Note: the PDK is modified. The flow below ran on IHP SG13G2 with a modified .lib file, in which the cells' delays, pin capacitances and power were randomly rescaled. The results are therefore not those of the original IHP SG13G2. The other PDK files (.lef, .gds, wire RC) are unchanged.

==> src/rtl/treepe_seq.sv <==
// treepe_seq: sequencer in front of the 8-lane fp32 tree/accumulator PE.
// Takes a reduction command (start, len), clears the PE accumulator, streams
// len 256-bit beats onto the PE lanes, waits out the PE pipeline, then
// captures pe_out and holds it until the consumer takes it.
//
// Ports:
//   clk, rst           clock, synchronous active-high reset
//   start, len         command strobe and beat count (sampled in IDLE only)
//   busy               high whenever not IDLE
//   in_valid/in_ready  input beat handshake, in_data = 8 fp32 lanes
//   acc_clr            PE accumulator reset
//   pe_a               registered lane data to the PE (zero when no beat)
//   pe_out             PE accumulator output
//   res_valid/ready    result handshake, res_data = captured fp32 result
//
// state  | meaning
// -------+-------------------------------------------------------------
// IDLE   | waiting for start
// CLR    | one cycle with acc_clr high
// STREAM | accepting beats until remaining reaches zero
// DRAIN  | zero-filling the PE while its pipeline empties
// HOLD   | result valid, waiting for res_ready

module treepe_seq #(
   parameter int PIPE_LAT = 8,
   parameter int LEN_W    = 16
) (
   input  logic             clk,
   input  logic             rst,
   input  logic             start,
   input  logic [LEN_W-1:0] len,
   output logic             busy,
   input  logic             in_valid,
   output logic             in_ready,
   input  logic [255:0]     in_data,
   output logic             acc_clr,
   output logic [255:0]     pe_a,
   input  logic [31:0]      pe_out,
   output logic             res_valid,
   input  logic             res_ready,
   output logic [31:0]      res_data
);

   typedef enum logic [2:0] {
      IDLE   = 3'd0,
      CLR    = 3'd1,
      STREAM = 3'd2,
      DRAIN  = 3'd3,
      HOLD   = 3'd4
   } state_t;

   localparam logic [7:0] DRAIN_LOAD = 8'(PIPE_LAT);

   state_t           state_q, state_d;
   logic [LEN_W-1:0] remaining;
   logic [7:0]       drain_cnt;
   logic             xfer;
   logic             last_beat;

   assign xfer      = in_valid & in_ready;
   assign last_beat = xfer && (remaining == LEN_W'(1));

   always_ff @(posedge clk) begin
      if (rst) state_q <= IDLE;
      else     state_q <= state_d;
   end

   always_comb begin
      state_d  = state_q;
      busy     = (state_q != IDLE);
      in_ready = (state_q == STREAM);
      case (state_q)
         IDLE:    if (start) state_d = CLR;
         CLR:     state_d = (remaining != '0) ? STREAM : DRAIN;
         STREAM:  if (last_beat) state_d = DRAIN;
         DRAIN:   if (drain_cnt == 8'd0) state_d = HOLD;
         HOLD:    if (res_ready) state_d = IDLE;
         default: state_d = IDLE;
      endcase
   end

   always_ff @(posedge clk) begin
      if (rst) begin
         remaining <= '0;
         drain_cnt <= '0;
         pe_a      <= '0;
         res_valid <= 1'b0;
         res_data  <= '0;
         acc_clr   <= 1'b1;
      end else begin
         acc_clr <= (state_q == IDLE) && start;
         // Idle lanes carry +0.0 so they never disturb the running sum.
         pe_a    <= xfer ? in_data : '0;

         if ((state_q == IDLE) && start) remaining <= len;
         else if (xfer)                  remaining <= remaining - LEN_W'(1);

         if (((state_q == CLR) && (remaining == '0)) || last_beat)
            drain_cnt <= DRAIN_LOAD;
         else if ((state_q == DRAIN) && (drain_cnt != 8'd0))
            drain_cnt <= drain_cnt - 8'd1;

         if ((state_q == DRAIN) && (drain_cnt == 8'd0)) begin
            res_data  <= pe_out;
            res_valid <= 1'b1;
         end else if ((state_q == HOLD) && res_ready) begin
            res_valid <= 1'b0;
         end
      end
   end

endmodule

==> config.mk <==
export PLATFORM = ihp-sg13g2
export DESIGN_NAME = treepe_seq
export DESIGN_NICKNAME = d
export VERILOG_FILES = /design/src/rtl/treepe_seq.sv
export SDC_FILE = /design/constraint.sdc
export NUM_CORES = 1
export LEC_CHECK = 0
export BUFFER_PORTS_ARGS = -buffer_cell sg13g2_buf_2
export CAP_MARGIN = 10
export CORE_MARGIN = 24
export CORE_UTILIZATION = 48
export CTS_BUF_LIST = sg13g2_buf_4 sg13g2_buf_8
export DETAILED_ROUTE_END_ITERATION = 12
export HOLD_SLACK_MARGIN = 0.12
export LIB_FILES = /design/modified/sg13g2_stdcell_typ_1p20V_25C.lib
export PLACE_DENSITY = 0.83
export SYNTH_ARGS = -nofsm -noshare
export SYNTH_HDL_FRONTEND = slang
export SYNTH_SLANG_ARGS = --single-unit
==> constraint.sdc <==
create_clock -name clk -period 1.07 [get_ports clk]
set_clock_uncertainty 0.1 [all_clocks]
set_input_delay 0.1605 -clock clk [delete_from_list [all_inputs] [get_ports clk]]
set_output_delay 0.1605 -clock clk [all_outputs]
set_load 0.03 [all_outputs]
==> ihp-sg13g2_excerpts/config.mk <==
# Excerpt of ihp-sg13g2/config.mk
# The design's config.mk overrides what is set with ?=.
export DONT_USE_CELLS += \
sg13g2_lgcp_1 \
sg13g2_sighold \
sg13g2_slgcp_1 \
sg13g2_dfrbp_2
export CORE_MARGIN ?= 17.5
export PLACE_DENSITY ?= 0.65
export MIN_ROUTING_LAYER    ?= Metal2
export MAX_ROUTING_LAYER    ?= Metal5
==> ihp-sg13g2_excerpts/tech.lef <==
# Excerpt of ihp-sg13g2/lef/sg13g2_tech.lef
LAYER Metal1
  TYPE ROUTING ;
  DIRECTION HORIZONTAL ;
  PITCH 0.42 ;
  WIDTH 0.16 ;
END Metal1
LAYER Metal2
  TYPE ROUTING ;
  DIRECTION VERTICAL ;
  PITCH 0.48 ;
  WIDTH 0.20 ;
END Metal2
LAYER Metal3
  TYPE ROUTING ;
  DIRECTION HORIZONTAL ;
  PITCH 0.42 ;
  WIDTH 0.20 ;
END Metal3
LAYER Metal4
  TYPE ROUTING ;
  DIRECTION VERTICAL ;
  PITCH 0.48 ;
  WIDTH 0.20 ;
END Metal4
LAYER Metal5
  TYPE ROUTING ;
  DIRECTION HORIZONTAL ;
  PITCH 0.42 ;
  WIDTH 0.20 ;
END Metal5
# Excerpt of ihp-sg13g2/lef/sg13g2_stdcell.lef
SITE CoreSite
  CLASS CORE ;
  SIZE 0.48 BY 3.78 ;
END CoreSite
==> ihp-sg13g2_excerpts/setRC.tcl <==
# Excerpt of ihp-sg13g2/setRC.tcl
# Resistance in kohm and capacitance in pF, per um of wire. Final timing uses extracted values instead.
set_layer_rc -layer Metal2 -resistance 2.53519E-03 -capacitance 1.69121E-04
set_layer_rc -layer Metal3 -resistance 1.54329E-03 -capacitance 1.82832E-04
set_layer_rc -layer Metal4 -resistance 6.31424E-04 -capacitance 1.66454E-04
set_layer_rc -layer Metal5 -resistance 6.84051E-04 -capacitance 8.57431E-05
set_wire_rc -signal -resistance 2.07259E-03 -capacitance 1.73072E-04
set_wire_rc -clock -resistance 2.48603E-03 -capacitance 1.44812E-04
==> ihp-sg13g2_excerpts/modified/cells.lib <==
/* modified .lib (not the original values) */
/* An excerpt, not the whole library; the values are the modified ones that the flow read. It holds,
   for a selection of cell families, the type with the most total area after synthesis of the first
   run. It also covers part of the worst setup path after synthesis of the first run. Some of that
   path's arcs have their delay table, with only the index points near the path's slews and loads.
   Where several tables fit an arc's edges, the slowest sets its delay; tables that set no delay on
   this path are left out. Further tables are examples, with their first few index points only.
   Everything else is left out. */
/* /design/modified/sg13g2_stdcell_typ_1p20V_25C.lib (modified) */
library (sg13g2_stdcell_typ_1p20V_25C) {
  delay_model : table_lookup;
  capacitive_load_unit (1,pf);
  leakage_power_unit : "1pW";
  time_unit : "1ns";
  voltage_unit : "1V";
  nom_voltage : 1.2;
  power_lut_template (POWER_7x7ds1) {
    variable_1 : input_transition_time;
    variable_2 : total_output_net_capacitance;
  }
  lu_table_template (TIMING_DELAY_7x7ds1) {
    variable_1 : input_net_transition;
    variable_2 : total_output_net_capacitance;
  }
  power_lut_template (passive_POWER_7x1ds1) {
    variable_1 : input_transition_time;
  }
  cell (sg13g2_a21oi_1) {
    area : 9.072;
    cell_leakage_power : 75.5548;
    pin (Y) {
      direction : "output";
      function : "!((A1*A2)+B1)";
      timing () {
        related_pin : "A2";
        timing_sense : negative_unate;
        timing_type : combinational;
        cell_fall (TIMING_DELAY_7x7ds1) {
          index_1 ("0.0186, 0.0966");
          index_2 ("0.001, 0.0234, 0.039");
          values ( \
            "0.0284222, 0.089858, 0.131464", \
            "0.0471414, 0.114129, 0.156081" \
          );
        }
      }
      internal_power () {
        related_pin : "B1";
        rise_power (POWER_7x7ds1) {
          index_1 ("0.0186, 0.0966, 0.174");
          index_2 ("0.001, 0.0234, 0.039");
          values ( \
            "0.00328512, 0.00394057, 0.00388011", \
            "0.00319805, 0.00357601, 0.00364637", \
            "0.00342363, 0.00346388, 0.00355104" \
          );
        }
      }
    }
    pin (A1) {
      direction : "input";
      capacitance : 0.00265225;
    }
    pin (A2) {
      direction : "input";
      capacitance : 0.00268355;
    }
    pin (B1) {
      direction : "input";
      capacitance : 0.0025329;
    }
  }
  cell (sg13g2_and2_1) {
    area : 9.072;
    cell_leakage_power : 126.601;
    pin (X) {
      direction : "output";
      function : "(A*B)";
      internal_power () {
        related_pin : "B";
        rise_power (POWER_7x7ds1) {
          index_1 ("0.0186, 0.0966");
          index_2 ("0.001, 0.0234");
          values ( \
            "0.00905876, 0.00952533", \
            "0.00877296, 0.00919062" \
          );
        }
      }
    }
    pin (A) {
      direction : "input";
      capacitance : 0.00205947;
    }
    pin (B) {
      direction : "input";
      capacitance : 0.00205426;
    }
  }
  cell (sg13g2_and4_1) {
    area : 14.5152;
    pin (X) {
      direction : "output";
      function : "(A*B*C*D)";
      timing () {
        related_pin : "C";
        timing_sense : positive_unate;
        timing_type : combinational;
        cell_rise (TIMING_DELAY_7x7ds1) {
          index_1 ("0.0186, 0.0966");
          index_2 ("0.001, 0.0234");
          values ( \
            "0.131607, 0.212325", \
            "0.159065, 0.240064" \
          );
        }
      }
    }
    pin (A) {
      direction : "input";
      capacitance : 0.00191951;
    }
    pin (B) {
      direction : "input";
      capacitance : 0.00202159;
    }
    pin (C) {
      direction : "input";
      capacitance : 0.00201786;
    }
    pin (D) {
      direction : "input";
      capacitance : 0.00202431;
    }
  }
  cell (sg13g2_buf_2) {
    area : 9.072;
    cell_leakage_power : 159.76;
    pin (X) {
      direction : "output";
      function : "A";
      timing () {
        related_pin : "A";
        timing_sense : positive_unate;
        timing_type : combinational;
        cell_rise (TIMING_DELAY_7x7ds1) {
          index_1 ("0.0186, 0.0966");
          index_2 ("0.001, 0.0468");
          values ( \
            "0.0510222, 0.114844", \
            "0.0850926, 0.149898" \
          );
        }
      }
    }
    pin (A) {
      direction : "input";
      capacitance : 0.00243591;
    }
  }
  cell (sg13g2_dfrbpq_1) {
    area : 48.9888;
    cell_leakage_power : 372.677;
    pin (Q) {
      direction : "output";
      function : "IQ";
      timing () {
        related_pin : "CLK";
        timing_sense : non_unate;
        timing_type : rising_edge;
        cell_rise (TIMING_DELAY_7x7ds1) {
          index_1 ("0.0186, 0.0966, 0.174");
          index_2 ("0.001, 0.0234");
          values ( \
            "0.110982, 0.157305", \
            "0.137657, 0.184388", \
            "0.155882, 0.202527" \
          );
        }
      }
    }
    pin (CLK) {
      direction : "input";
      capacitance : 0.00224344;
      internal_power () {
        rise_power (passive_POWER_7x1ds1) {
          index_1 ("0.0186, 0.0966, 0.174");
          values ( \
            "0.0104945, 0.0101275, 0.0101526" \
          );
        }
      }
    }
    pin (D) {
      direction : "input";
      capacitance : 0.00114989;
    }
    pin (RESET_B) {
      direction : "input";
      capacitance : 0.00412019;
    }
    ff (IQ,IQN) {
      clear : "RESET_B'";
      clocked_on : "CLK";
      next_state : "D";
    }
  }
  cell (sg13g2_inv_1) {
    area : 5.4432;
    cell_leakage_power : 34.0217;
    pin (Y) {
      direction : "output";
      function : "!(A)";
      timing () {
        related_pin : "A";
        timing_sense : negative_unate;
        timing_type : combinational;
        cell_rise (TIMING_DELAY_7x7ds1) {
          index_1 ("0.0186, 0.0966, 0.174");
          index_2 ("0.001, 0.0234");
          values ( \
            "0.0185082, 0.0764072", \
            "0.0358501, 0.114641", \
            "0.0445134, 0.144927" \
          );
        }
      }
    }
    pin (A) {
      direction : "input";
      capacitance : 0.00235131;
    }
  }
  cell (sg13g2_mux2_1) {
    area : 18.144;
    cell_leakage_power : 105.926;
    pin (X) {
      direction : "output";
      function : "(!S*A0)+(S*A1)";
      timing () {
        related_pin : "A0";
        timing_sense : positive_unate;
        timing_type : combinational;
        cell_rise (TIMING_DELAY_7x7ds1) {
          index_1 ("0.0186, 0.0966, 0.174");
          index_2 ("0.001, 0.0234");
          values ( \
            "0.0800954, 0.151691", \
            "0.1161, 0.188033", \
            "0.1406, 0.213439" \
          );
        }
      }
    }
    pin (A0) {
      direction : "input";
      capacitance : 0.00264152;
    }
    pin (A1) {
      direction : "input";
      capacitance : 0.00274038;
    }
    pin (S) {
      direction : "input";
      capacitance : 0.00479779;
    }
  }
  cell (sg13g2_nand3_1) {
    area : 9.072;
    cell_leakage_power : 41.8487;
    pin (Y) {
      direction : "output";
      function : "!(A*B*C)";
      timing () {
        related_pin : "A";
        timing_sense : negative_unate;
        timing_type : combinational;
        cell_rise (TIMING_DELAY_7x7ds1) {
          index_1 ("0.0186, 0.0966");
          index_2 ("0.001, 0.0234, 0.039");
          values ( \
            "0.0253624, 0.0884933, 0.1313", \
            "0.0488013, 0.131044, 0.175227" \
          );
        }
      }
    }
    pin (A) {
      direction : "input";
      capacitance : 0.00204464;
    }
    pin (B) {
      direction : "input";
      capacitance : 0.00213674;
    }
    pin (C) {
      direction : "input";
      capacitance : 0.00211521;
    }
  }
  cell (sg13g2_nor3_1) {
    area : 9.072;
    cell_leakage_power : 54.1979;
    pin (Y) {
      direction : "output";
      function : "!(A+B+C)";
      timing () {
        related_pin : "A";
        timing_sense : negative_unate;
        timing_type : combinational;
        cell_rise (TIMING_DELAY_7x7ds1) {
          index_1 ("0.0186, 0.0966");
          index_2 ("0.001, 0.0234, 0.039");
          values ( \
            "0.055272, 0.198433, 0.296742", \
            "0.0736848, 0.218148, 0.316765" \
          );
        }
      }
    }
    pin (A) {
      direction : "input";
      capacitance : 0.00231845;
    }
    pin (B) {
      direction : "input";
      capacitance : 0.00232714;
    }
    pin (C) {
      direction : "input";
      capacitance : 0.00223205;
    }
  }
  cell (sg13g2_o21ai_1) {
    area : 9.072;
    cell_leakage_power : 103.845;
    pin (Y) {
      direction : "output";
      function : "!((A1+A2)*B1)";
      timing () {
        related_pin : "A1";
        timing_sense : negative_unate;
        timing_type : combinational;
        cell_rise (TIMING_DELAY_7x7ds1) {
          index_1 ("0.0186, 0.0966, 0.174");
          index_2 ("0.001, 0.0234");
          values ( \
            "0.0454522, 0.152066", \
            "0.0648368, 0.174102", \
            "0.0774411, 0.19296" \
          );
        }
      }
    }
    pin (A1) {
      direction : "input";
      capacitance : 0.00252866;
    }
    pin (A2) {
      direction : "input";
      capacitance : 0.00250545;
    }
    pin (B1) {
      direction : "input";
      capacitance : 0.00240722;
    }
  }
  cell (sg13g2_or4_1) {
    area : 14.5152;
    cell_leakage_power : 104.252;
    pin (X) {
      direction : "output";
      function : "(A+B+C+D)";
      timing () {
        related_pin : "A";
        timing_sense : positive_unate;
        timing_type : combinational;
        cell_rise (TIMING_DELAY_7x7ds1) {
          index_1 ("0.0186, 0.0966");
          index_2 ("0.001, 0.0234");
          values ( \
            "0.0452585, 0.091918", \
            "0.0741221, 0.120679" \
          );
        }
      }
    }
    pin (A) {
      direction : "input";
      capacitance : 0.00196677;
    }
    pin (B) {
      direction : "input";
      capacitance : 0.00189783;
    }
    pin (C) {
      direction : "input";
      capacitance : 0.00187294;
    }
    pin (D) {
      direction : "input";
      capacitance : 0.00181054;
    }
  }
  cell (sg13g2_tiehi) {
    area : 7.2576;
    cell_leakage_power : 41.2269;
    pin (L_HI) {
      direction : "output";
      function : "1";
    }
  }
  cell (sg13g2_xnor2_1) {
    area : 14.5152;
    cell_leakage_power : 120.756;
    pin (Y) {
      direction : "output";
      function : "!(A^B)";
      timing () {
        related_pin : "B";
        timing_sense : positive_unate;
        timing_type : combinational;
        when : "A";
        cell_rise (TIMING_DELAY_7x7ds1) {
          index_1 ("0.0186, 0.0966");
          index_2 ("0.001, 0.0234, 0.039");
          values ( \
            "0.0585418, 0.116011, 0.152825", \
            "0.0862847, 0.145049, 0.182206" \
          );
        }
      }
    }
    pin (A) {
      direction : "input";
      capacitance : 0.00528448;
    }
    pin (B) {
      direction : "input";
      capacitance : 0.00478301;
    }
  }
}
(results with the modified .lib)
Yosys cells after proc, flatten, opt, wreduce, memory -nomap -nowiden:

Cells that the tools add are included.

* latch bits: 0
* flip-flop bits (word level): 317
* memories: 0
* bits in writable memories: 0
* bits in read-only memories: 0
* logic and storage cells: 52
* input bits: 309

* muxes and demuxes: 12
* shift-type cells: 0
* bitwise logic cells: 2
* add/subtract/negate cells: 2
* reductions and logical operators: 19
* magnitude comparators: 0
* equal/unequal tests: 9
* multipliers: 0
* div/mod/pow operators: 0

Operator list (number)
* $mux W16: 2
* $eq A16 B1 Y1 const B: 1
* $logic_not A16 Y1: 1
* $reduce_bool A16 Y1: 1
* $sub A16 B1 Y16 const B: 1
* $pmux W3 S5: 1
* $mux W3: 4
* $logic_not A8 Y1: 1
* $mux W4: 2
* $reduce_bool A8 Y1: 1
* $sub A8 B1 Y8 const B: 1
* $eq A3 B2 Y1 const B: 2
* $logic_and A1 B1 Y1: 6
* $ne A2 B2 Y1 const B: 3
* $reduce_bool A2 Y1: 3
* $reduce_and A4 Y1: 1
* $reduce_or A2 Y1: 2
* $eq A3 B1 Y1 const B: 1
* $eq A3 B3 Y1 const B: 1
* $logic_not A3 Y1: 1
* $mux W1: 3
* $reduce_bool A3 Y1: 1
* $ne A2 B1 Y1 const B: 1
* $and A1 B1 Y1: 1
* other kinds (2): 2

Logic depth before layout (Yosys ltp):

Gate-level depths: netlist of the first run.

* depth in word-level cells: 5
* gate-level depth with buffers: 8
* depth with buffers taken out: 4

Least setup slack after synthesis of the first run:

OpenSTA, ideal clock, no wires.

* kind: input to register
* start: input port in_valid
* end: register remaining[4]
* path slack: 0.157 ns
* cell stages on the path: 7
* path buffers: 3
* required time: 0.884 ns
* library setup time: 0.086 ns
* arrival: 0.727 ns
* cells stage by stage: and2_1 buf_1 and4_1 buf_2 buf_2 xnor2_1 a21oi_1

* word-level cells in the longest chain between the ends: 2

Ends and longest elaborated chain
* start: declaration: line 33 `input logic in_valid,`
* $and A1 B1 Y1: line 60 `assign xfer = in_valid & in_ready;`
* $reduce_bool A2 Y1 (no line)
* end signal: assignment: line 95 `if ((state_q == IDLE) && start) remaining <= len;`
* end signal: assignment: line 96 `else if (xfer) remaining <= remaining - LEN_W'(1);`
* end: declaration: line 55 `logic [LEN_W-1:0] remaining;`

Every way passes these cells.
A chain may end at the register's enable or synchronous reset.

Final worst setup path of the first run:

* start: register state_q[2]
* end: register remaining[2]

* word-level cells in the longest chain between the ends: 3
* elaborated cells on any way between the ends: 6

Ends and longest elaborated chain
* start: declaration: line 54 `state_t state_q, state_d;`
* start signal: assignment: line 65 `else state_q <= state_d;`
* $eq A3 B2 Y1 or $logic_not A3 Y1 (tied branches): line 71, 95
* $and A1 B1 Y1 or $logic_and A1 B1 Y1 (tied branches): line 60, 95
* $reduce_bool A2 Y1 (no line) or $mux W16 (tied branches)

Several ways; a longest one is shown, not always the timed one.

Cells and area after synthesis of the first run, for the excerpt's cell types:

Cells by type
* dfrbpq_1: number 317, area of all instances 15529.4 um2
* and2_1: number 260, area of all instances 2358.7 um2
* a21oi_1: number 56, area of all instances 508.0 um2
* o21ai_1: number 54, area of all instances 489.9 um2
* nand3_1: number 37, area of all instances 335.7 um2
* buf_2: number 30, area of all instances 272.2 um2
* nor3_1: number 14, area of all instances 127.0 um2
* inv_1: number 13, area of all instances 70.8 um2
* and4_1: number 4, area of all instances 58.1 um2
* or4_1: number 4, area of all instances 58.1 um2
* xnor2_1: number 3, area of all instances 43.5 um2
* mux2_1: number 1, area of all instances 18.1 um2
* tiehi: number 1, area of all instances 7.3 um2
* types not in the excerpt (19): number 119, area of all instances 1293.4 um2
* all cells: number 913, area of all instances 21170.2 um2

Cell delays on the worst setup path before layout of the first run:

OpenSTA, ideal clock, no wires.

* kind: input to register
* input arrival: 0.1605 ns

Arc by arc
* and2_1: arc B -> X, edges rise -> rise, input transition 0.0000 ns, load 0.0021 pF, arc delay 0.0650 ns, output arrival 0.2254 ns
* buf_1: arc A -> X, edges rise -> rise, input transition 0.0227 ns, load 0.0114 pF, arc delay 0.0746 ns, output arrival 0.3001 ns
* and4_1: arc C -> X, edges rise -> rise, input transition 0.0512 ns, load 0.0025 pF, arc delay 0.1484 ns, output arrival 0.4485 ns
* buf_2: arc A -> X, edges rise -> rise, input transition 0.0360 ns, load 0.0088 pF, arc delay 0.0696 ns, output arrival 0.5181 ns
* buf_2: arc A -> X, edges rise -> rise, input transition 0.0281 ns, load 0.0284 pF, arc delay 0.0934 ns, output arrival 0.6114 ns
* xnor2_1: arc B -> Y, edges rise -> rise, input transition 0.0623 ns, load 0.0027 pF, arc delay 0.0786 ns, output arrival 0.6900 ns
* a21oi_1: arc A2 -> Y, edges rise -> fall, input transition 0.0516 ns, load 0.0012 pF, arc delay 0.0368 ns, output arrival 0.7268 ns

* arrival: 0.7268 ns
* required time: 0.8843 ns
* path slack: 0.1575 ns

(results with the modified .lib)
==> results of run 1 <==
-- cells by family after synthesis --
family,synth area share (%)
AO/OA/AOI/OAI,5.79
other,0.0343
XOR/XNOR,0.206
flip-flops,73.4
buffers and inverters,3.65
multiplexers,0.0857
AND/OR/NAND/NOR,16.9
-- worst max-delay path by stage --
stage	startpoint	to	slack, ns
CTS	state_q[1]	pe_a[19]	0.004
global route	state_q[2]	pe_a[136]	-0.06
finish	state_q[2]	remaining[2]	-0.009
detailed placement	in_valid	pe_a[151]	-0.18
global placement	in_valid	pe_a[84]	-0.09
floorplan	in_valid	remaining[4]	0.16
-- state kept, by name, summed over array words and instances (netlist names) --
register	cells
state_q	3
res_valid	1
pe_a	256
drain_cnt	8
acc_clr	1
res_data	32
remaining	16
-- cells in the final DEF, fill, tap and decap left out, types with 8 or more instances in the layout --
cell	n
and2_1	258
buf_4	14
buf_1	67
buf_2	637
buf_8	60
o21ai_1	54
nor3_1	9
dfrbpq_1	313
inv_1	14
a21oi_1	54
dlygate4sd3_1	342
tiehi	317
nor4_1	8
nand3_1	37
nor2_1	11
-- cell type report --
| cell class | count | area share [%] |
|---|---|---|
| clock buffer | 49 | 3.18 |
| clock inverter | 2 | 0.0350 |
| inverter | 13 | 0.195 |
| multi-input combinational | 511 | 13.6 |
| sequential | 317 | 42.8 |
| tie | 317 | 6.33 |
| timing repair buffer | 1071 | 33.9 |
-- layer usage --
layer | routed length [um] | part of all wire [%] | global-route usage (%)
Metal5 | 334 | 0.35 | 0.104
Metal4 | 10000 | 10 | 2.29
Metal3 | 39100 | 41 | 25.3
Metal2 | 46900 | 49 | 44.8
-- stage by stage --
stage	cell area [um2]	setup slack [ns]	utilization, %
finish	36300	-0.00903	84.8
global route	36300	-0.0578	84.8
CTS	36000	0.00352	84.0
detailed placement	29100	-0.180	68.0
global placement	29100	-0.0885	68.0
floorplan	23500	0.157	-
-- power breakdown --
| group | total (mW) | internal, mW | switching, mW |
|---|---|---|---|
| combinational | 3.42 | 1.90 | 1.52 |
| clock | 7.32 | 4.34 | 2.97 |
| sequential | 15.8 | 15.7 | 0.147 |
-- what timing repair did --
item                                    4_1_cts  5_1_grt
resized for setup                             7       73
endpoints found under the setup margin      197      250
pin swaps                                     2       24
hold endpoints to repair                    308        3
setup buffers                                 7       10
-- critical path, stage by stage, from the launching register on --
cell and delay (ns):
dfrbpq_1 0.14, or2_1 0.09, buf_2 0.10, buf_2 0.10, nor4_2 0.20, xnor2_1 0.18, a21oi_1 0.08
==> out/metrics.yaml, run 1 <==
synth_area_per_cell_um2: 23.2
cp-start-kind: "flip-flop"
endpoint_kind: "flip-flop"
r2r_end: "remaining[2]"
drv_fanout: 0
grt_pass1_wl_mm: 125
max_cap_viol_count: 0
yosysTopAreaCell: "dfrbpq_1"
ctsRootBufferMaster: "buf_8"
fin_crit_sh_pct: 101
cts.clk_slew.worst_paths_ns: 0.03
place.gp.congestion: 0.645
dpl.cell_count: 1872
drive_above_1_share_pct: 32.3
period_needed_ns: 1.08
htreeDepth: 3
pwr_density_cell_nw_per_um2: 732
hp-class: "in -> reg"
min_path_cells: 4
drcViolationCount: 0
arrival_ns: 1.14
violations: "setup timing"
vias_per_cell: 6.04
path_max_fanout: 7
yosysTopAreaCellShare_pct: 73.4
n_antenna_cell: 0
tightest_slew_ns: 0.233
nets: 2589
drv_slew: 0
rrSetupSlack_ns: -0.009
yosysWarnings: 1
drt-wirelength-per-cell_um: 42.2
io_buffers: 600
clock_latency_ns: 0.25
syn_inst: 913
hold_buffers: 342
setup_viol: 2
grt_pass1_vias: 13000
cts_inserted_buffers: 49
ys_seq_area_share_pct: 73.4
clk_path_buf_depth: 3
hold_end: "pe_a[11]"
ios: 601
fp.dieH_um: 258
core_area_um2: 42800
total_power_mw: 26.6
ir_drop_v: 0.0130
area_growth_pct: 71.6
grt_usage_pct: 17.5
drt_first_pass_iters: 5
drtAntennaViolNets: 0
synth_cell_types: 32
outcome: "finished, violations left"
fill_cells: 1098
multi_input_area_um2: 4930
fmax_ghz: 0.927
cts_tree: "done"
fp.dieArea_um2: 66600
hold_start: "rst"
hold_ws_ns: 0.109
worstRegToRegCells: 6
cts_sinks: 317
crit_type: "reg -> reg"
setup_slack_ns: -0.00903
tap_cells: 0
ys_seq_elements: 317
synth_common_cells: "dfrbpq_1 (317), and2_1 (260), a21oi_1 (56)"
fp-row-count: 54
yosys-top-cells-area: "dfrbpq_1 (73%), and2_1 (11%), a21oi_1 (2.4%)"
die_w_um: 258
start_util_pct: 49.4
cp_data_required_time_ns: 1.13
seq_area_um2: 15500
first_iter_violations: 1622
antenna_found_initial: 0
grt_max_degree: 9
timing.slew.headroom_pct: 90.7
rsz0062_at_grt: "true"
tns_ns: -0.0128
syn_area_um2: 21200
synth_ff_type: "dfrbpq_1"
drt-total-wl_mm: 96.3
vias: 13800
hpwl_mm: 53.6
layout.cells.non_filler: 2280
synth_most_common_cell: "dfrbpq_1"
p_leak_nw: 652
reg2reg_from: "state_q[2]"
grt_overflow: 0
hold_viol_final: 0
(Power assumes the default switching activity.)
==> inputs of run 2 (changes only) <==
--- a/config.mk
+++ b/config.mk
@@ -5,6 +5,7 @@
 export SDC_FILE = /design/constraint.sdc
 export NUM_CORES = 1
 export LEC_CHECK = 0
+export ABC_AREA = 1
 export BUFFER_PORTS_ARGS = -buffer_cell sg13g2_buf_2
 export CAP_MARGIN = 10
 export CORE_MARGIN = 24
(results with the modified .lib)
==> run 2 against run 1 <==
The flow still finishes with violations (setup timing). Power increased by 15%. Final cell count decreased by 1.5%. Synthesized cell count increased by 0.88%. Routed wire length decreased by 5.5%. Register-to-register slack about the same. Sequential power increased by 7%. Global-route usage decreased by 0.92 points.
==> out/metrics.yaml, run 2 <==
outcome: "finished, violations left"
violations: "setup timing"
ys_seq_area_share_pct: 73.9  # +0.54 points
yosys-top-cells-area: "dfrbpq_1 (74%), nor2b_1 (11%), a21oi_1 (2.8%)"
worstRegToRegCells: 11  # +5
total_power_mw: 30.5  # +15%
hold_viol_final: 0  # unchanged
most-common-layout-cells: "buf_2 (625), dlygate4sd3_1 (319), tiehi (317), dfrbpq_1 (315), nor2b_1 (237)"
tightest_slew_ns: 0.190  # -0.0434 ns
final_common_cell: "buf_2"
drcViolationCount: 0  # unchanged
largest-register: "pe_a"
crit_start: "in_valid"
drt_first_pass_iters: 5  # unchanged
syn_area_um2: 21000  # -0.73%
reg2reg_from: "drain_cnt[1]"
ir_drop_v: 0.0254  # +95%
grt_overflow: 0  # unchanged
drv_fanout: 0  # unchanged
synth_cell_types: 28  # -13%
hp-class: "in -> reg"
grt_pass1_vias: 12500  # -4.1%
htreeDepth: 3  # unchanged
ios: 601  # unchanged
io_buffers: 600  # unchanged
cp_data_required_time_ns: 1.12  # about the same
fill_cells: 1254  # +14%
path_max_fanout: 8  # +1
clock_latency_ns: 0.25  # about the same
hold_end: "pe_a[207]"
hpwl_mm: 51.1  # -4.6%
drive_above_1_share_pct: 33.6  # +1.3 points
grt_pass1_wl_mm: 117  # -6.8%
synth_area_per_cell_um2: 22.8  # -1.6%
cts_tree: "done"
synth_most_common_cell: "dfrbpq_1"
arrival_ns: 1.16  # +0.02 ns
cts_sinks: 317  # unchanged
cts.clk_slew.worst_paths_ns: 0.03  # about the same
core_area_um2: 42600  # -0.46%
crit_type: "in -> reg"
ys_seq_elements: 317  # unchanged
drv_slew: 0  # unchanged
n_antenna_cell: 0  # unchanged
fin_util_pct: 83.5  # -1.3 points
tap_cells: 0  # unchanged
swShare_pct: 20.7  # +3.2 points
timing.slew.headroom_pct: 92.4  # +1.7 points
start_util_pct: 49.3  # -0.13 points
cp-start-kind: "primary input"
min_path_cells: 5  # +1
clk_path_buf_depth: 3  # unchanged
ctsRootBufferMaster: "buf_8"
first_iter_violations: 1459  # -10%
slowest_stage: "dlygate4sd3_1"
syn_inst: 921  # +0.88%
layout.cells.non_filler: 2245  # -1.5%
p_int_mw: 24.2  # +10%
synth_ff_type: "dfrbpq_1"
fmax_ghz: 0.903  # -2.6%
antenna_found_initial: 0  # unchanged
drt-total-wl_mm: 91.0  # -5.5%
yosysTopAreaCellShare_pct: 73.9  # +0.54 points
vias_per_cell: 5.67  # -6.1%
r2r_end: "res_data[20]"
rsz0062_at_grt: "true"
endpoint_kind: "flip-flop"
dpl.cell_count: 1871  # -0.053%
nets: 2555  # -1.3%
largestRegisters: "pe_a (256), res_data (32), remaining (16)"
cts_inserted_buffers: 49  # unchanged
fp-row-count: 54  # unchanged
p_leak_nw: 636  # -2.5%
yosysTopAreaCell: "dfrbpq_1"
fin_crit_sh_pct: 103  # +2.7 points
crit_buf_inv: 5  # +3
tns_ns: -0.185  # -0.173 ns
die_w_um: 257  # -0.30%
synth_common_cells: "dfrbpq_1 (317), nor2b_1 (262), inv_1 (68)"
grt_usage_pct: 16.6  # -0.92 points
p_clk_share_pct: 24.2  # -3.3 points
area_growth_pct: 69.3
period_needed_ns: 1.11  # +0.0284 ns
grt_max_degree: 9  # unchanged
fp.dieH_um: 257  # -0.30%
post-place-ws_ns: -0.0223  # +0.158 ns
cp_top_family: "buffers and inverters"
yosysWarnings: 1  # unchanged
hold_start: "rst"
vias: 12700  # -7.5%
setup_viol: 13  # +11
setup_slack_ns: -0.0374  # -0.0284 ns
largest_reg_flops: 256  # unchanged
crit_chain: "buf_2, dlygate4sd3_1, nor2b_2, nand2_2, buf_8, buf_4, buf_1, nor2b_1"
critPathMaxStageDelay_ns: 0.33  # +0.13 ns
drt-wirelength-per-cell_um: 40.5  # -4.1%
max_cap_viol_count: 0  # unchanged
combPwrFrac_pct: 20.6  # +7.7 points
drtAntennaViolNets: 0  # unchanged
rrSetupSlack_ns: -0.02  # about the same
fp.dieArea_um2: 66200  # -0.59%
place.gp.congestion: 0.644  # -0.20%
power_switching_mw: 6.32  # +36%
power_frac_seq_pct: 55.2  # -4.4 points
pwr_density_cell_nw_per_um2: 858  # +17%
==> run 2: worst max path at each step <==
stage	to	slack, ns	cells after the start
6_report	pe_a[83]	-0.04	8
5_1_grt	res_data[20]	-0.10	11
4_1_cts	res_data[2]	0.002	11
3_5_place_dp	res_data[28]	-0.02	11
3_3_place_gp	pe_a[52]	0.03	7
2_1_floorplan	remaining[5]	0.13	8
==> run 2: timing repair <==
action                                  4_1_cts  5_1_grt
cloned                                        0        0
endpoints found under the hold margin       315        0
endpoints found under the setup margin        7      215
pin swaps                                     0        8
hold buffers                                319        0
setup buffers                                 0        5
resized for setup                             2       90
==> run 2: per-stage QoR <==
step / hold WS [ns] / cell area, um2
2_1_floorplan: 0.0902 / 23300
3_3_place_gp: 0.101 / 28800
3_5_place_dp: 0.107 / 28800
4_1_cts: 0.122 / 35200
5_1_grt: 0.124 / 35600
6_report: 0.109 / 35600
==> run 2: logic make-up (layout without fill, tap and decap cells) <==
group           count (synthesis)  in the layout  share of synthesized area [%]
simple gates                  362            362                           15.4
flops                         317            317                           73.9
compound gates                120            120                           5.30
other cells                     1            317                         0.0345
xor+xnor                        3              3                          0.207
buf+inv                       118           1126                           5.13
==> run 2: tightest hold or removal path: stages <==
cell     delay, ns
buf_2         0.06
inv_2         0.04
nand2_2       0.07
buf_8         0.09
nor2b_1       0.02
==> run 2: power groups by stage <==
stage | registers [mW] | logic (mW) | clock network [mW]
after CTS | 16.8 | 5.57 | 6.99
after global routing | 16.9 | 6.61 | 7.74
after detailed placement | 16.9 | 4.57 | 0
final | 16.9 | 6.27 | 7.39
after floorplan | 17.5 | 2.25 | 0
after global placement | 16.9 | 4.47 | 0
==> run 2: layer usage <==
metal / up-vias / part of all wire (%) / GRT usage, % / wire length [um]
Metal5: - / 0.36 / 0.0843 / 324
Metal3: 878 / 40 / 23.8 / 36100
Metal2: 6341 / 51 / 42.4 / 46500
Metal4: 30 / 8.8 / 2.50 / 8010
Metal1: 5491 / - / - / -
==> run 2: cell type report <==
cell class	count	area, um2	share of cell area (%)
repair buffers	1006	11600	32.7
clock buffers	50	1180	3.31
multi-input cells	485	4530	12.7
inverters	70	386	1.09
tie cells	317	2300	6.47
flip-flops and latches	317	15500	43.7
==> inputs of run 3 (changes only) <==
--- a/config.mk
+++ b/config.mk
@@ -5,7 +5,6 @@
 export SDC_FILE = /design/constraint.sdc
 export NUM_CORES = 1
 export LEC_CHECK = 0
-export ABC_AREA = 1
 export BUFFER_PORTS_ARGS = -buffer_cell sg13g2_buf_2
 export CAP_MARGIN = 10
 export CORE_MARGIN = 24
@@ -15,6 +14,7 @@
 export HOLD_SLACK_MARGIN = 0.12
 export LIB_FILES = /design/modified/sg13g2_stdcell_typ_1p20V_25C.lib
 export PLACE_DENSITY = 0.83
+export RECOVER_POWER = 100
 export SYNTH_ARGS = -nofsm -noshare
 export SYNTH_HDL_FRONTEND = slang
 export SYNTH_SLANG_ARGS = --single-unit
(results with the modified .lib)
==> run 3 against run 2 <==
The run still ends with setup timing unresolved. Maximum frequency about the same. Critical path depth down 2. Via count up 7.4%. Final area up 1.7%. Sequential cell count unchanged. Critical path type is now reg -> reg. Highest routed layer unchanged.
==> out/metrics.yaml, run 3 (synthesis gave the netlist of run 1 again) <==
core_area_um2: 42800  # +0.46%
layout.cells.non_filler: 2280  # +1.6%
drive_above_1_share_pct: 29.0  # -4.6 points
post_dp_cell_area_um2: 29100  # +1.1%
ir_drop_v: 0.0130  # -49%
vias_per_cell: 6.00  # +5.7%
cp_data_required_time_ns: 1.12  # about the same
arrival_ns: 1.16  # about the same
hold_ws_ns: 0.107  # -0.00268 ns
fmax_ghz: 0.903  # about the same
seq_area_um2: 15500  # about the same
cts.clk_slew.worst_paths_ns: 0.03  # about the same
max_cap_viol_count: 0  # unchanged
crit_type: "reg -> reg"
grt_pass1_vias: 13000  # +4.3%
io_buffers: 600  # unchanged
area_growth_pct: 70.9
vias: 13700  # +7.4%
metal2_length_mm: 46.4  # -0.29%
clk_path_buf_depth: 3  # unchanged
ctsRootBufferMaster: "buf_8"
grt_overflow: 0  # unchanged
hp-class: "in -> reg"
cts_tree: "done"
fin_util_pct: 84.5  # +1.0 points
final_common_cell: "buf_2"
die_w_um: 258  # +0.30%
most-common-layout-cells: "buf_2 (561), dlygate4sd3_1 (342), tiehi (317), dfrbpq_1 (313), and2_1 (258)"
period_needed_ns: 1.11  # -0.000533 ns
path_max_fanout: 7  # -1
clock_latency_ns: 0.25  # about the same
place.gp.congestion: 0.645  # +0.20%
hold_buffers: 342  # +7.2%
drt-wirelength-per-cell_um: 42.2  # +4.0%
hold_viol_final: 0  # unchanged
crit_chain: "buf_4, nor2_2, buf_1, nand4_1, o21ai_1, nand3_1"
nets: 2589  # +1.3%
tns_ns: -0.0472  # +0.138 ns
multi_input_area_um2: 4930  # +8.7%
cp_top_family: "simple AND/OR/NAND/NOR gates"
setup_viol: 2  # -11
drcViolationCount: 0  # unchanged
rsz0062_at_grt: "true"
slowest_stage: "nand4_1"
fin_crit_sh_pct: 103  # about the same
cts_inserted_buffers: 49  # unchanged
dpl.cell_count: 1872  # +0.053%
routed-wl-metal4_mm: 10.4  # +30%
largest_reg_flops: 256  # unchanged
outcome: "finished, violations left"
drv_slew: 0  # unchanged
largest-register: "pe_a"
largestRegisters: "pe_a (256), res_data (32), remaining (16)"
rrSetupSlack_ns: -0.04  # -0.02 ns
fill_cells: 1160  # -7.5%
setup_slack_ns: -0.0369  # +0.000533 ns
grt_pass1_wl_mm: 125  # +7.2%
cp-start-kind: "flip-flop"
htreeDepth: 3  # unchanged
grt_max_degree: 9  # unchanged
start_util_pct: 49.4  # +0.13 points
final_area_um2: 36200  # +1.7%
cts_sinks: 317  # unchanged
drtAntennaViolNets: 0  # unchanged
fp.dieH_um: 258  # +0.30%
hpwl_mm: 53.6  # +4.8%
tap_cells: 0  # unchanged
drt-total-wl_mm: 96.1  # +5.6%
p_leak_nw: 646  # +1.7%
crit_buf_inv: 2  # -3
n_antenna_cell: 0  # unchanged
first_iter_violations: 1615  # +11%
dr_wl_metal3_mm: 39.0  # +8.0%
grt_usage_pct: 17.5  # +0.92 points
pwr_density_cell_nw_per_um2: 734  # -14%
critPathMaxStageDelay_ns: 0.26  # -0.07 ns
violations: "setup timing"
timing.slew.headroom_pct: 90.2  # -2.2 points
fp.dieArea_um2: 66600  # +0.60%
antenna_found_initial: 0  # unchanged
drv_fanout: 0  # unchanged
fp-row-count: 54  # unchanged
endpoint_kind: "flip-flop"
drt_first_pass_iters: 5  # unchanged
ios: 601  # unchanged
tightest_slew_ns: 0.246  # +0.0564 ns
==> run 3: repair_timing <==
action,in CTS,in global routing
gates cloned,0,0
pin swaps,2,24
resized for setup,7,73
hold endpoints to repair,308,3
endpoints found under the setup margin,197,250
setup buffers,7,10
==> run 3: where the power goes <==
| part | switching (mW) | internal, mW |
|---|---|---|
| registers | 0.147 | 15.7 |
| logic | 1.51 | 1.88 |
| clock network | 2.97 | 4.34 |
| total | 4.63 | 21.9 |
==> run 3: routing by layer <==
metal   track usage (%)  share of wire [%]
Metal5            0.104               0.28
Metal4             2.29                 11
Metal3             25.3                 41
Metal2             44.8                 48
==> run 3: cell type report <==
class                           instances  area share, %
Clock buffer                           49           3.19
Clock inverter                          2         0.0351
Inverter                               13          0.196
Multi-Input combinational cell        511           13.6
Sequential cell                       317           42.9
Tie cell                              317           6.36
Timing Repair Buffer                 1071           33.6
==> run 3: worst paths after layout <==
check / from / endpoint / cells past startpoint
setup / recovery: state_q[0] / remaining[5] / 6
hold / removal: rst / pe_a[11] / 4
setup reg to reg: state_q[0] / remaining[5] / 6
hold reg to reg: drain_cnt[6] / drain_cnt[6] / 2
==> run 3: metrics by stage <==
step	setup slack, ns	total power, mW
finish	-0.0369	26.6
detailed placement	-0.180	17.9
CTS	0.00352	25.7
global placement	-0.0885	17.8
floorplan	0.157	16.9
global route	-0.0578	27.0
==> run 3: worst reg2reg max path, delay by kind of cell, from the launching register on <==
family / cells / stage delay, ns
DFF: 1 / 0.13
AOI/OAI and AO/OA: 1 / 0.10
buffers and inverters: 2 / 0.23
and+or+nand+nor: 3 / 0.45
